### src/rtl/wb_stage_pipe.sv
// Writeback stage: selects the result source, aligns and extends load data, and
// registers the register-file write port, the misaligned-load pulse and the retire count.
module wb_stage_pipe #(
  parameter  int DATA_W     = 32,
  parameter  int REG_ADDR_W = 5,
  parameter  int CNT_W      = 32,
  localparam int OFF_W      = $clog2(DATA_W / 8)
) (
  input  logic                  clk,
  input  logic                  rst,
  input  logic                  in_valid,
  output logic                  in_ready,
  input  logic                  stall,
  input  logic                  flush,
  input  logic [1:0]            wb_sel,
  input  logic                  is_memRead,
  input  logic                  is_memWrite,
  input  logic                  reg_write,
  input  logic [REG_ADDR_W-1:0] rd,
  input  logic [2:0]            funct3,
  input  logic [OFF_W-1:0]      addr_lsb,
  input  logic [DATA_W-1:0]     alu_data,
  input  logic [DATA_W-1:0]     mem_data,
  input  logic [DATA_W-1:0]     pc_plus4,
  input  logic [DATA_W-1:0]     imm,
  output logic                  rf_we,
  output logic [REG_ADDR_W-1:0] rf_waddr,
  output logic [DATA_W-1:0]     rf_wdata,
  output logic                  misalign_err,
  output logic [CNT_W-1:0]      retire_cnt
);

  localparam logic [1:0] SEL_ALU = 2'b00;
  localparam logic [1:0] SEL_MEM = 2'b01;
  localparam logic [1:0] SEL_PC4 = 2'b10;
  localparam logic [1:0] SEL_IMM = 2'b11;

  // Shift the addressed lane down to bit 0, then size/sign it by funct3.
  // Code 111 bypasses the lane shift and returns the raw bus word.
  function automatic logic [DATA_W-1:0] load_extend(input logic [DATA_W-1:0] raw,
                                                    input logic [2:0]        f3,
                                                    input logic [OFF_W-1:0]  off);
    logic [DATA_W-1:0] lane;
    logic signed [7:0]  byte_s;
    logic signed [15:0] half_s;
    logic signed [31:0] word_s;
    logic [DATA_W-1:0]  res;
    lane   = raw >> {off, 3'b000};
    byte_s = lane[7:0];
    half_s = lane[15:0];
    word_s = lane[31:0];
    res    = lane;
    case (f3)
      3'b000:  res = DATA_W'(byte_s);
      3'b001:  res = DATA_W'(half_s);
      3'b010:  res = DATA_W'(word_s);
      3'b100:  res = DATA_W'(lane[7:0]);
      3'b101:  res = DATA_W'(lane[15:0]);
      3'b110:  res = DATA_W'(lane[31:0]);
      3'b011:  res = (DATA_W == 64) ? lane : DATA_W'(word_s);
      default: res = raw;
    endcase
    return res;
  endfunction

  // On a 32-bit datapath LD degenerates to LW, so its alignment rule matches too.
  function automatic logic is_misaligned(input logic [2:0]       f3,
                                         input logic [OFF_W-1:0] off);
    logic half_acc;
    logic word_acc;
    logic dbl_acc;
    half_acc = (f3[1:0] == 2'b01);
    word_acc = (f3[1:0] == 2'b10);
    dbl_acc  = (f3 == 3'b011);
    return (half_acc && off[0]) ||
           (word_acc && (off[1:0] != 2'b00)) ||
           (dbl_acc  && (off != '0));
  endfunction

  // Stage 0: acceptance, result select and write qualification (combinational)
  logic              vld_p0;
  logic              mis_p0;
  logic              we_p0;
  logic [DATA_W-1:0] wdata_p0;

  assign in_ready = !stall;
  assign vld_p0   = in_valid && !stall && !flush;
  assign mis_p0   = (wb_sel == SEL_MEM) && is_memRead && is_misaligned(funct3, addr_lsb);
  assign we_p0    = reg_write && !is_memWrite && (rd != '0) && !mis_p0;

  always_comb begin
    wdata_p0 = alu_data;
    case (wb_sel)
      SEL_ALU: wdata_p0 = alu_data;
      SEL_MEM: wdata_p0 = load_extend(mem_data, funct3, addr_lsb);
      SEL_PC4: wdata_p0 = pc_plus4;
      SEL_IMM: wdata_p0 = imm;
      default: wdata_p0 = alu_data;
    endcase
  end

  // Stage 1: registered write port, error pulse and retire counter
  logic                  we_p1;
  logic                  mis_p1;
  logic [REG_ADDR_W-1:0] waddr_p1;
  logic [DATA_W-1:0]     wdata_p1;
  logic [CNT_W-1:0]      cnt_p1;

  always_ff @(posedge clk or posedge rst) begin
    if (rst) begin
      we_p1    <= 1'b0;
      mis_p1   <= 1'b0;
      waddr_p1 <= '0;
      wdata_p1 <= '0;
      cnt_p1   <= '0;
    end else begin
      we_p1  <= vld_p0 && we_p0;
      mis_p1 <= vld_p0 && mis_p0;
      if (vld_p0) begin
        waddr_p1 <= rd;
        wdata_p1 <= wdata_p0;
      end
      // Stores and rd=0 entries retire; only misaligned loads do not.
      if (vld_p0 && !mis_p0) begin
        cnt_p1 <= cnt_p1 + CNT_W'(1);
      end
    end
  end

  assign rf_we        = we_p1;
  assign misalign_err = mis_p1;
  assign rf_waddr     = waddr_p1;
  assign rf_wdata     = wdata_p1;
  assign retire_cnt   = cnt_p1;

endmodule

### config.mk
export PLATFORM = ihp-sg13g2
export DESIGN_NAME = wb_stage_pipe
export DESIGN_NICKNAME = d
export VERILOG_FILES = /design/src/rtl/wb_stage_pipe.sv
export SDC_FILE = /design/constraint.sdc
export NUM_CORES = 1
export LEC_CHECK = 0
export ABC_CLOCK_PERIOD_IN_PS = 1700
export BUFFER_PORTS_ARGS = -buffer_cell sg13g2_buf_4
export CORE_MARGIN = 20
export CORE_UTILIZATION = 45
export CTS_CLUSTER_DIAMETER = 120
export DETAILED_ROUTE_END_ITERATION = 12
export GPL_ROUTABILITY_DRIVEN = 0
export PLACE_DENSITY = 0.79
export SYNTH_ARGS = -nofsm -noshare
export SYNTH_HDL_FRONTEND = slang
export SYNTH_SLANG_ARGS = --single-unit
### constraint.sdc
create_clock -name clk -period 1.7 [get_ports clk]
set_clock_uncertainty 0.05 [all_clocks]
set_input_delay 0.17 -clock clk [delete_from_list [all_inputs] [get_ports clk]]
set_output_delay 0.17 -clock clk [all_outputs]
set_load 0.03 [all_outputs]
==> results by group, run 1 <==
Setup path
  – Cell with the most instances on the worst path: nand4_1
  – Worst-path fanout max: 5
  – FF-to-FF Start: retire_cnt[4]$_DFFE_PP0P_
  – Critical Path Source: retire_cnt[4]$_DFFE_PP0P_
  – Reg-to-Reg End: retire_cnt[26]$_DFFE_PP0P_
  – Top Family by Delay on Critical Path: simple AND/OR/NAND/NOR gates
  – Arrival time at the worst endpoint: between 1.5 and 2 ns
  – Cell depth of the worst flop-to-flop path: 5
  – CP cell instances: nand4_1 -> nor4_1 -> nand4_1 -> nor3_1 -> xor2_1
  – Crit-path slowest cell: nand4_1
  – CP peak stage delay: between 0.3 and 0.4 ns
  – Internal reg-to-reg setup slack: 0.11 ns
  – Crit. End Element: flop
  – Setup CP Type: flop to flop
  – Critical Path Start Type: flop
  – CP bufs+invs: 0
  – Critical Path RT: roughly 1.9 ns

STA
  – RSZ-0062 raised after global routing: no
  – Pins over their fanout limit: 1
  – Worst setup margin: between 0.1 and 0.15 ns
  – WHS: about 0.043 ns
  – Slew @ Worst Pin: between 0.3 and 0.4 ns
  – Final Critical Period: 1.59 ns
  – Fmax: 0.629 GHz
  – Post-Route Setup TNS: 0 ns
  – Fin. Hold Viols: 0
  – Slew HR: between 80% and 90%
  – Period utilization: 93.5%
  – Final Max Slew Viols: 0
  – Number of setup violations in the final report: 0

Clock tree
  – # Post-CTS Setup Buffers: 0
  – Clock Tree Root: buf_4
  – Clock-pin transition on the worst setup and hold timing paths: 0.03 ns
  – CTS Sinks: a little over 70
  – CTS H-Tree Depth: 4
  – Post-CTS sizing: 0
  – CTS Buf Count: 17
  – CTS tree: done
  – Clock Latency Late Sink: ~0.33 ns
  – Largest buffer count on any clock path: 2

Placement
  – Post-DP HPWL: 21000 um
  – Placed cell count: 747
  – I/O Buffers: between 200 and 250
  – Post-placement setup slack: between 0.15 and 0.2 ns

Drt
  – Metal2 Routed Length: roughly 13000 um
  – 1st-iter DRT viols: 249
  – Metal3 WL: roughly 12000 um
  – Vias: approximately 4800
  – Drt wl/cell: approximately 32 um
  – Drt via density: ~6.1
  – Initial DRT Pass Iterations: 6
  – Metal4 routed WL: 512 um
  – Antenna Violating Nets Remaining: 0
  – DRC: 0
  – Post-Route WL: 25200 um

Synthesis
  – Post-Syn Area per Cell: 16.7 um2
  – Register bit total from synthesis: 71
  – Area contributors post-synth: dfrbpq_1, mux2_1, xnor2_1
  – Post-Syn Instances: roughly 500
  – Count of different cell masters after synthesis: 33
  – Post-synthesis sequential area ratio: between 40% and 50%
  – Largest family of logic cells by synthesized area: simple AND/OR/NAND/NOR gates
  – Yosys warns: 1
  – XOR/XNOR Fraction of Synth Area: under 10%
  – Simple-Gate Fraction of Synth Area: roughly 19%
  – Portion of netlist area occupied by mux cells: 16.4%
  – Yosys top cell area share: between 40% and 50%
  – Synthesized area: 8510 um2
  – Most used DFF post-synth: dfrbpq_1
  – Syn nets: ~660
  – Compound-Gate Fraction of Synth Area: about an eighth
  – Largest area contributor in the netlist: dfrbpq_1

Power
  – Comb power frac: between 20% and 30%
  – Sequential share of power: a little over half
  – Max IR drop VDD: between 6 and 7 mV
  – Switching power: 1.19 mW
  – P_int: slightly below 4 mW
  – Pwr dens: slightly above 400 nW/um2
  – Clk pwr share: 23.8%
  – Leakage power: 476 nW
  – Switch share: between 20% and 30%

Die
  – DIE AREA: roughly 32000 um2
  – Height of the die: approximately 180 um
  – Row cnt: 35
  – Initial core utilization: 46.8%
  – Well Taps: 0
  – IO Pins: 220
  – Die W: 177 um
  – Core area: 18200 um2

Run status
  – Status: complete, but fails checks
  – Failing checks: fanout limit

Final layout
  – Area grow syn2layout: 44.1%
  – Share of layout cells above drive strength 1: a little under a third
  – Nets: slightly above 900
  – Fin util: around two thirds
  – Diode count: 0
  – Final Non-Filler Cells: a little under 800

Global route
  – Initial antenna violation count: 0
  – Largest net degree at the start of global routing: 17
  – GRT overflow: 0
  – Gr usage total: about a tenth
  – First-pass GRT wire length: about 37000 um
  – Vias in the first global route: just under 5000

Min path
  – Hold path endpoint: rf_we$_DFF_PP0_
  – Hold WC Path Type: input port to flop
  – Hold path start: is_memWrite
  – WHS Path Cells: 3

Flow run
  – MaxCap Viol Count: 0
Yosys cell counts, types with 7 or more instances:
library cell and count:
dfrbpq_1 71, mux2_1 62, nor2_1 43, a22oi_1 32
nand2_1 28, o21ai_1 26, a21oi_1 25, xnor2_1 24
buf_1 21, nor2b_1 21, inv_1 20, a221oi_1 17
nand3_1 15, and2_1 14, nand4_1 12, nor3_1 11
nor4_1 11, buf_2 10, xor2_1 8, mux4_1 7
worst register-to-register path: stages (launching register included):
cell and delay, ns:
dfrbpq_1 0.23, nand4_1 0.25, nor4_1 0.22, nand4_1 0.35, nor3_1 0.21, xor2_1 0.14
area by class of cell:
| type | count | area (um2) |
|---|---|---|
| sequential | 71 | 3480 |
| multi-input combinational | 380 | 4530 |
| fill | 860 | 5900 |
| clock buffer | 17 | 392 |
| clock inverter | 9 | 49.0 |
| timing repair buffer | 282 | 3700 |
| inverter | 20 | 109 |
cell families (layout without fill, tap and decap cells):
family,Yosys count,after routing
and+or+nand+nor,176,176
muxes,69,69
DFF,71,71
xor gates and xnor gates,32,32
buffers and inverters,57,328
AOI/OAI and AO/OA,103,103
registers in the layout, summed over array words and instances (netlist names):
| name | count |
|---|---|
| retire_cnt | 32 |
| rf_wdata | 32 |
| rf_waddr | 5 |
| misalign_err | 1 |
| rf_we | 1 |
placed cells by master, fill, tap and decap left out, types with 11 or more instances in the layout:
cell type,netlist,layout
a22oi_1,32,32
nor2b_1,21,21
buf_4,2,220
xnor2_1,24,24
mux2_1,62,62
a221oi_1,17,17
dfrbpq_1,71,71
buf_1,21,51
inv_1,20,29
nand4_1,12,12
a21oi_1,25,25
nor2_1,43,43
o21ai_1,26,26
and2_1,14,14
nand2_1,28,28
buf_8,3,16
nand3_1,15,15
nor4_1,11,11
nor3_1,11,11
metal layers:
metal	part of all wire [%]	track usage (%)
Metal3	46	17.2
Metal5	0	0
Metal2	52	26.5
Metal4	2.0	0
power by group through the flow:
stage	logic [mW]	clock network, mW	registers [mW]
3_5_place_dp	1.20	0	2.68
2_1_floorplan	0.389	0	2.87
3_3_place_gp	1.19	0	2.67
6_report	1.21	1.21	2.66
5_1_grt	1.28	1.31	2.68
4_1_cts	1.21	1.23	2.66
per-stage QoR:
| step | power [mW] | area, um2 |
|---|---|---|
| after floorplan | 3.26 | 8510 |
| after global placement | 3.86 | 11700 |
| after detailed placement | 3.88 | 11700 |
| after CTS | 5.11 | 12300 |
| after global routing | 5.27 | 12300 |
| final | 5.08 | 12300 |
how the worst max path moves through the flow:
stage / to / slack, ns / depth (start not counted)
floorplan: misalign_err$_DFF_PP0_ / 0.03 / 1
global placement: retire_cnt[17]$_DFFE_PP0P_ / 0.26 / 7
detailed placement: retire_cnt[26]$_DFFE_PP0P_ / 0.17 / 5
CTS: retire_cnt[26]$_DFFE_PP0P_ / 0.15 / 5
global route: retire_cnt[26]$_DFFE_PP0P_ / 0.03 / 5
finish: retire_cnt[26]$_DFFE_PP0P_ / 0.11 / 5
what timing repair did:
| action | CTS | global route |
|---|---|---|
| hold buffers | 6 | 0 |
| endpoints found under the hold margin | 6 | 0 |
| endpoints found under the setup margin | 0 | 0 |
Note: power is estimated with default switching activity, not from simulation.
==> run 2: changes to the inputs <==
PLACE_DENSITY = not set   (was 0.79)
PLACE_DENSITY_LB_ADDON = 0.15   (was not set)
==> results by group, run 2 (synthesized netlist as in run 1, its figures left out) <==
Drt
  – Metal4 routed WL: 770 um (+50%)
  – Metal3 WL: 11900 um (+3.4%)
  – Vias: 4798 (+0.52%)
  – Metal2 Routed Length: 12700 um (-3.6%)
  – Post-Route WL: 25400 um (+0.70%)
  – Antenna Violating Nets Remaining: 0 (unchanged)
  – DRC: 0 (unchanged)
  – 1st-iter DRT viols: 193 (-22%)
  – Drt via density: 6.15 (+0.39%)
  – Drt wl/cell: 32.5 um (+0.57%)
  – Initial DRT Pass Iterations: 4 (-2)

Setup path
  – Setup CP Type: flop to flop
  – Worst-path fanout max: 6 (+1)
  – Critical Path RT: 1.86 ns (about the same)
  – Arrival time at the worst endpoint: 1.60 ns (-0.15 ns)
  – Critical Path Start Type: flop
  – Crit. End Element: flop

Placement
  – Placed inst area: 11700 um2 (about the same)
  – I/O Buffers: 219 (unchanged)
  – Placed cell count: 746 (-0.13%)
  – Post-DP HPWL: 21200 um (+0.82%)

Power
  – Max IR drop VDD: 9.43 mV (+48%)
  – Leakage power: 476 nW (about the same)
  – Pwr dens: 414 nW/um2 (-0.14%)

STA
  – Slew HR: 84.8% (about the same)
  – Number of setup violations in the final report: 0 (unchanged)
  – Fin. Hold Viols: 0 (unchanged)
  – Final Critical Period: 1.44 ns (-0.145 ns)
  – RSZ-0062 raised after global routing: no
  – WHS: 0.0565 ns (+0.0137 ns)
  – Fmax: 0.692 GHz (+10%)
  – Pins over their fanout limit: 1 (unchanged)
  – Slew @ Worst Pin: 0.382 ns (-0.000352 ns)
  – Final Max Slew Viols: 0 (unchanged)
  – Post-Route Setup TNS: 0 ns (unchanged)
  – Period utilization: 85.0% (-8.5 points)

Global route
  – Initial antenna violation count: 0 (unchanged)
  – First-pass GRT wire length: 37000 um (+0.70%)
  – GRT overflow: 0 (unchanged)
  – Vias in the first global route: 4962 (+1.0%)
  – Gr usage total: 10.7% (+0.054 points)
  – Largest net degree at the start of global routing: 17 (unchanged)

Die
  – IO Pins: 220 (unchanged)
  – DIE AREA: 31500 um2 (unchanged)
  – Die W: 177 um (unchanged)
  – Initial core utilization: 46.8% (unchanged)
  – Row cnt: 35 (unchanged)
  – Core area: 18200 um2 (unchanged)
  – Well Taps: 0 (unchanged)
  – Height of the die: 177 um (unchanged)

Run status
  – Failing checks: fanout limit
  – Status: complete, but fails checks

Clock tree
  – CTS tree: done
  – CTS H-Tree Depth: 4 (unchanged)
  – CTS Sinks: 71 (unchanged)
  – Largest buffer count on any clock path: 2 (unchanged)
  – Clock Latency Late Sink: 0.33 ns (about the same)
  – CTS Buf Count: 17 (unchanged)
  – Clock-pin transition on the worst setup and hold timing paths: 0.03 ns (about the same)
  – Clock Tree Root: buf_4
  – Post-CTS sizing: 0 (unchanged)

Final layout
  – Final Instance Area: 12300 um2 (+0.22%)
  – Nets: 921 (+0.11%)
  – Fin util: 67.7% (+0.15 points)
  – Final Non-Filler Cells: 780 (+0.13%)
  – Diode count: 0 (unchanged)
  – Share of layout cells above drive strength 1: 31.9% (+0.087 points)
  – Most common cell after layout, fill and taps aside: buf_4
  – Fillers: 863 (+0.35%)
  – Area grow syn2layout: 44.5%
  – Commonest cells after routing, fill and taps aside: buf_4, dfrbpq_1, mux2_1

Min path
  – Hold WC Path Type: input port to async pin

Flow run
  – MaxCap Viol Count: 0 (unchanged)
==> run 2: cell types whose count changed in the layout (fill, tap and decap cells not counted), sizes merged <==
| cell | delta |
|---|---|
| dlygate4sd3 | +2 |
| buf | -1 |
==> run 2: critical path, stage by stage, from the launching register on <==
cell      delay (ns)
dfrbpq_1        0.24
nand4_1         0.20
or2_1           0.15
nor4_1          0.32
nand4_1         0.22
xnor2_1         0.13
==> run 2: cell type report <==
| class | instances | area [um2] | share of cell area, % |
|---|---|---|---|
| Clock buffer | 17 | 392 | 3.19 |
| Clock inverter | 9 | 49.0 | 0.399 |
| Inverter | 20 | 109 | 0.886 |
| Multi-Input combinational cell | 380 | 4530 | 36.9 |
| Sequential cell | 71 | 3480 | 28.3 |
| Timing Repair Buffer | 283 | 3730 | 30.3 |
==> run 2: timing repair <==
action / CTS / global route
hold endpoints to repair: 6 / 0
hold buffers: 8 / 0
setup buffers: 0 / 0
==> run 2: routing by layer <==
metal | GRT usage, % | part of all wire, %
Metal2 | 26.3 | 50
Metal3 | 17.5 | 47
Metal4 | 0 | 3.0
Metal5 | 0 | 0
==> run 2: worst paths after layout <==
kind                       cells after the start                         end  slack [ns]                  startpoint
min reg2reg                                    1  retire_cnt[31]$_DFFE_PP0P_        0.23  retire_cnt[31]$_DFFE_PP0P_
min                                            2    rf_wdata[29]$_DFFE_PP0P_        0.06                         rst
max reg2reg                                    5  retire_cnt[12]$_DFFE_PP0P_        0.26   retire_cnt[3]$_DFFE_PP0P_
max in group asynchronous                      4  retire_cnt[29]$_DFFE_PP0P_        1.05                         rst
max                                            5  retire_cnt[12]$_DFFE_PP0P_        0.26   retire_cnt[3]$_DFFE_PP0P_
min in group clk                               3    rf_wdata[30]$_DFFE_PP0P_        0.06                     imm[30]
==> run 2: per-stage QoR <==
stage	setup slack, ns	total power [mW]
floorplan	0.0344	3.26
global placement	0.223	3.86
detailed placement	0.181	3.88
CTS	0.288	5.11
global route	0.152	5.26
finish	0.256	5.09
==> run 2: power by group <==
part / switching (mW) / internal [mW]
registers: 0.114 / 2.55
clock network: 0.488 / 0.724
logic: 0.591 / 0.625
total: 1.19 / 3.89
==> run 3: changes to the inputs <==
ABC_AREA = 1   (was not set)
ABC_CLOCK_PERIOD_IN_PS = 1430   (was 1700)
clock period = 1.43 ns   (was 1.7 ns; I/O delays follow)
==> results by group, run 3 <==
Run status
  – Status: complete, but fails checks
  – Failing checks: fanout limit

Clock tree
  – Largest buffer count on any clock path: 2 (unchanged)
  – Clock-pin transition on the worst setup and hold timing paths: 0.03 ns (about the same)
  – CTS Sinks: 71 (unchanged)
  – CTS H-Tree Depth: 4 (unchanged)
  – Clock Tree Root: buf_4
  – CTS tree: done
  – CTS Buf Count: 17 (unchanged)
  – Clock Latency Late Sink: 0.33 ns (about the same)

Final layout
  – Diode count: 0 (unchanged)
  – Commonest cells after routing, fill and taps aside: buf_4, nand2_1, inv_1
  – Area grow syn2layout: 48.7%
  – Final Instance Area: 12300 um2 (-0.12%)
  – Fin util: 68.8% (+1.1 points)
  – Fillers: 897 (+3.9%)
  – Most common cell after layout, fill and taps aside: buf_4
  – Footprint of the multi-input gates: 4050 um2 (-11%)
  – Share of layout cells above drive strength 1: 31.5% (-0.42 points)
  – Nets: 1014 (+10%)
  – Register area: 3490 um2 (+0.26%)

Drt
  – Post-Route WL: 24600 um (-3.0%)
  – Metal2 Routed Length: 13700 um (+8.0%)
  – Drt via density: 5.82 (-5.4%)
  – Drt wl/cell: 28.2 um (-13%)
  – Vias: 5081 (+5.9%)
  – Metal4 routed WL: 894 um (+16%)
  – Antenna Violating Nets Remaining: 0 (unchanged)
  – Highest routed layer: Metal4
  – Initial DRT Pass Iterations: 4 (unchanged)
  – Metal3 WL: 9990 um (-16%)
  – 1st-iter DRT viols: 245 (+27%)
  – DRC: 0 (unchanged)

Die
  – Die W: 175 um (-1.1%)
  – Well Taps: 0 (unchanged)
  – Core area: 17800 um2 (-1.7%)
  – Height of the die: 175 um (-1.1%)
  – IO Pins: 220 (unchanged)
  – DIE AREA: 30800 um2 (-2.3%)
  – Initial core utilization: 46.3% (-0.57 points)
  – Row cnt: 35 (unchanged)

Synthesis
  – Post-synth top cells: nand2_1, dfrbpq_1, inv_1, nor2_1, a21o_1
  – Yosys warns: 1 (unchanged)
  – Most used DFF post-synth: dfrbpq_1
  – Most numerous cell in the Yosys netlist: nand2_1
  – Register bit total from synthesis: 71 (unchanged)
  – Count of different cell masters after synthesis: 32 (-3.0%)
  – Post-synthesis sequential area ratio: 42.1% (+1.2 points)
  – Post-Syn Instances: 577 (+14%)
  – Area contributors post-synth: dfrbpq_1, nand2_1, a21o_1
  – Post-Syn Area per Cell: 14.3 um2 (-15%)
  – Syn nets: 725 (+11%)
  – Largest area contributor in the netlist: dfrbpq_1
  – Yosys top cell area share: 42.1% (+1.2 points)
  – Synthesized area: 8260 um2 (-2.9%)

Setup path
  – FF-to-FF Start: retire_cnt[0]$_DFFE_PP0P_
  – Critical Path Start Type: flop
  – Crit. End Element: flop
  – Arrival time at the worst endpoint: 1.51 ns (-0.09 ns)
  – Critical Path Source: retire_cnt[0]$_DFFE_PP0P_
  – Setup CP Type: flop to flop
  – Critical Path RT: 1.59 ns (-0.27 ns)
  – Worst-path fanout max: 4 (-2)

Min path
  – Hold path start: imm[15]
  – Hold WC Path Type: input port to flop

Placement
  – Post-DP HPWL: 20900 um (-1.5%)
  – Post-placement setup slack: 0.0882 ns (-0.0924 ns)
  – I/O Buffers: 219 (unchanged)
  – Placed inst area: 11600 um2 (-1.3%)

Power
  – Leakage power: 444 nW (-6.8%)
  – Pwr dens: 486 nW/um2 (+17%)
  – Total Power: 5.96 mW (+17%)
  – Max IR drop VDD: 4.42 mV (-53%)

STA
  – Final Critical Period: 1.35 ns (-0.0934 ns)
  – Pins over their fanout limit: 1 (unchanged)
  – Worst setup margin: 0.0791 ns (-0.177 ns)
  – Slew @ Worst Pin: 0.339 ns (-0.0423 ns)
  – Final Max Slew Viols: 0 (unchanged)
  – Slew HR: 86.5% (+1.7 points)
  – Fmax: 0.740 GHz (+6.9%)
  – Fin. Hold Viols: 0 (unchanged)
  – Period utilization: 94.5% (+9.5 points)
  – Number of setup violations in the final report: 0 (unchanged)
  – Post-Route Setup TNS: 0 ns (unchanged)

Global route
  – Initial antenna violation count: 0 (unchanged)
  – Vias in the first global route: 5124 (+3.3%)
  – GRT overflow: 0 (unchanged)
  – Largest net degree at the start of global routing: 17 (unchanged)
  – Gr usage total: 10.6% (-0.096 points)
  – First-pass GRT wire length: 36600 um (-1.1%)

Flow run
  – MaxCap Viol Count: 0 (unchanged)
## run 3: changes by cell type after synthesis, moves of 10 or more
cell      before  now
nand2b_1       4   14
inv_1         20   64
nand3_1       15   30
nand2_1       28   99
nor2b_1       21    7
and2_1        14    0
a21o_1         1   39
mux2_1        62    3
a221oi_1      17   32
## run 3: cell type report
cell class,instances,share of cell area (%)
multi-input cells,407,33.0
repair buffers,300,31.8
flip-flops and latches,71,28.4
clock buffers,17,3.19
inverters,69,3.18
clock inverters,9,0.399
## run 3: worst paths after layout
path | to | slack (ns) | depth (start not counted)
max | retire_cnt[26]$_DFFE_PP0P_ | 0.08 | 8
min | rf_wdata[15]$_DFFE_PP0P_ | 0.01 | 3
max reg2reg | retire_cnt[26]$_DFFE_PP0P_ | 0.08 | 8
min reg2reg | retire_cnt[4]$_DFFE_PP0P_ | 0.24 | 1
max in group asynchronous | rf_wdata[12]$_DFFE_PP0P_ | 0.85 | 4
min in group asynchronous | rf_waddr[4]$_DFFE_PP0P_ | 0.03 | 2
## run 3: routing by layer
metal	vias up	GRT usage, %
Metal1	2611	-
Metal2	2336	28.6
Metal3	134	15.3
Metal4	0	0.206
Metal5	-	0
## run 3: timing repair
item,CTS,global route
gates resized for setup,0,5
hold buffers,8,5
setup buffers,0,6
endpoints found under the hold margin,7,4
setup endpoints to repair,0,11
## run 3: report_power, final
part	switching, mW	internal, mW
clock network	0.572	0.861
registers	0.128	3.00
logic	0.725	0.673
total	1.43	4.54
## run 3: critical path, stage by stage, from the launching register on
cell      delay (ns)
dfrbpq_2        0.21
nand2_2         0.05
nor2b_2         0.06
nand3_1         0.16
nor2b_2         0.15
nand3_1         0.18
nor2_2          0.13
nand3_1         0.13
xnor2_1         0.11
## run 3: logic make-up (layout without fill, tap and decap cells)
| kind of cell | Yosys count | in the layout | share of synthesized area [%] |
|---|---|---|---|
| flops | 71 | 71 | 42.1 |
| simple gates | 224 | 224 | 22.3 |
| xor+xnor | 22 | 22 | 3.87 |
| buf+inv | 99 | 395 | 8.79 |
| mux | 3 | 3 | 0.659 |
| compound gates | 158 | 158 | 22.2 |
## run 3: through the flow
| stage | hold WS (ns) | instances |
|---|---|---|
| after floorplan | 0.154 | 577 |
| after global placement | 0.233 | 828 |
| after detailed placement | 0.235 | 828 |
| after CTS | 0.00121 | 862 |
| after global routing | -0.000336 | 873 |
| final | 0.0134 | 873 |
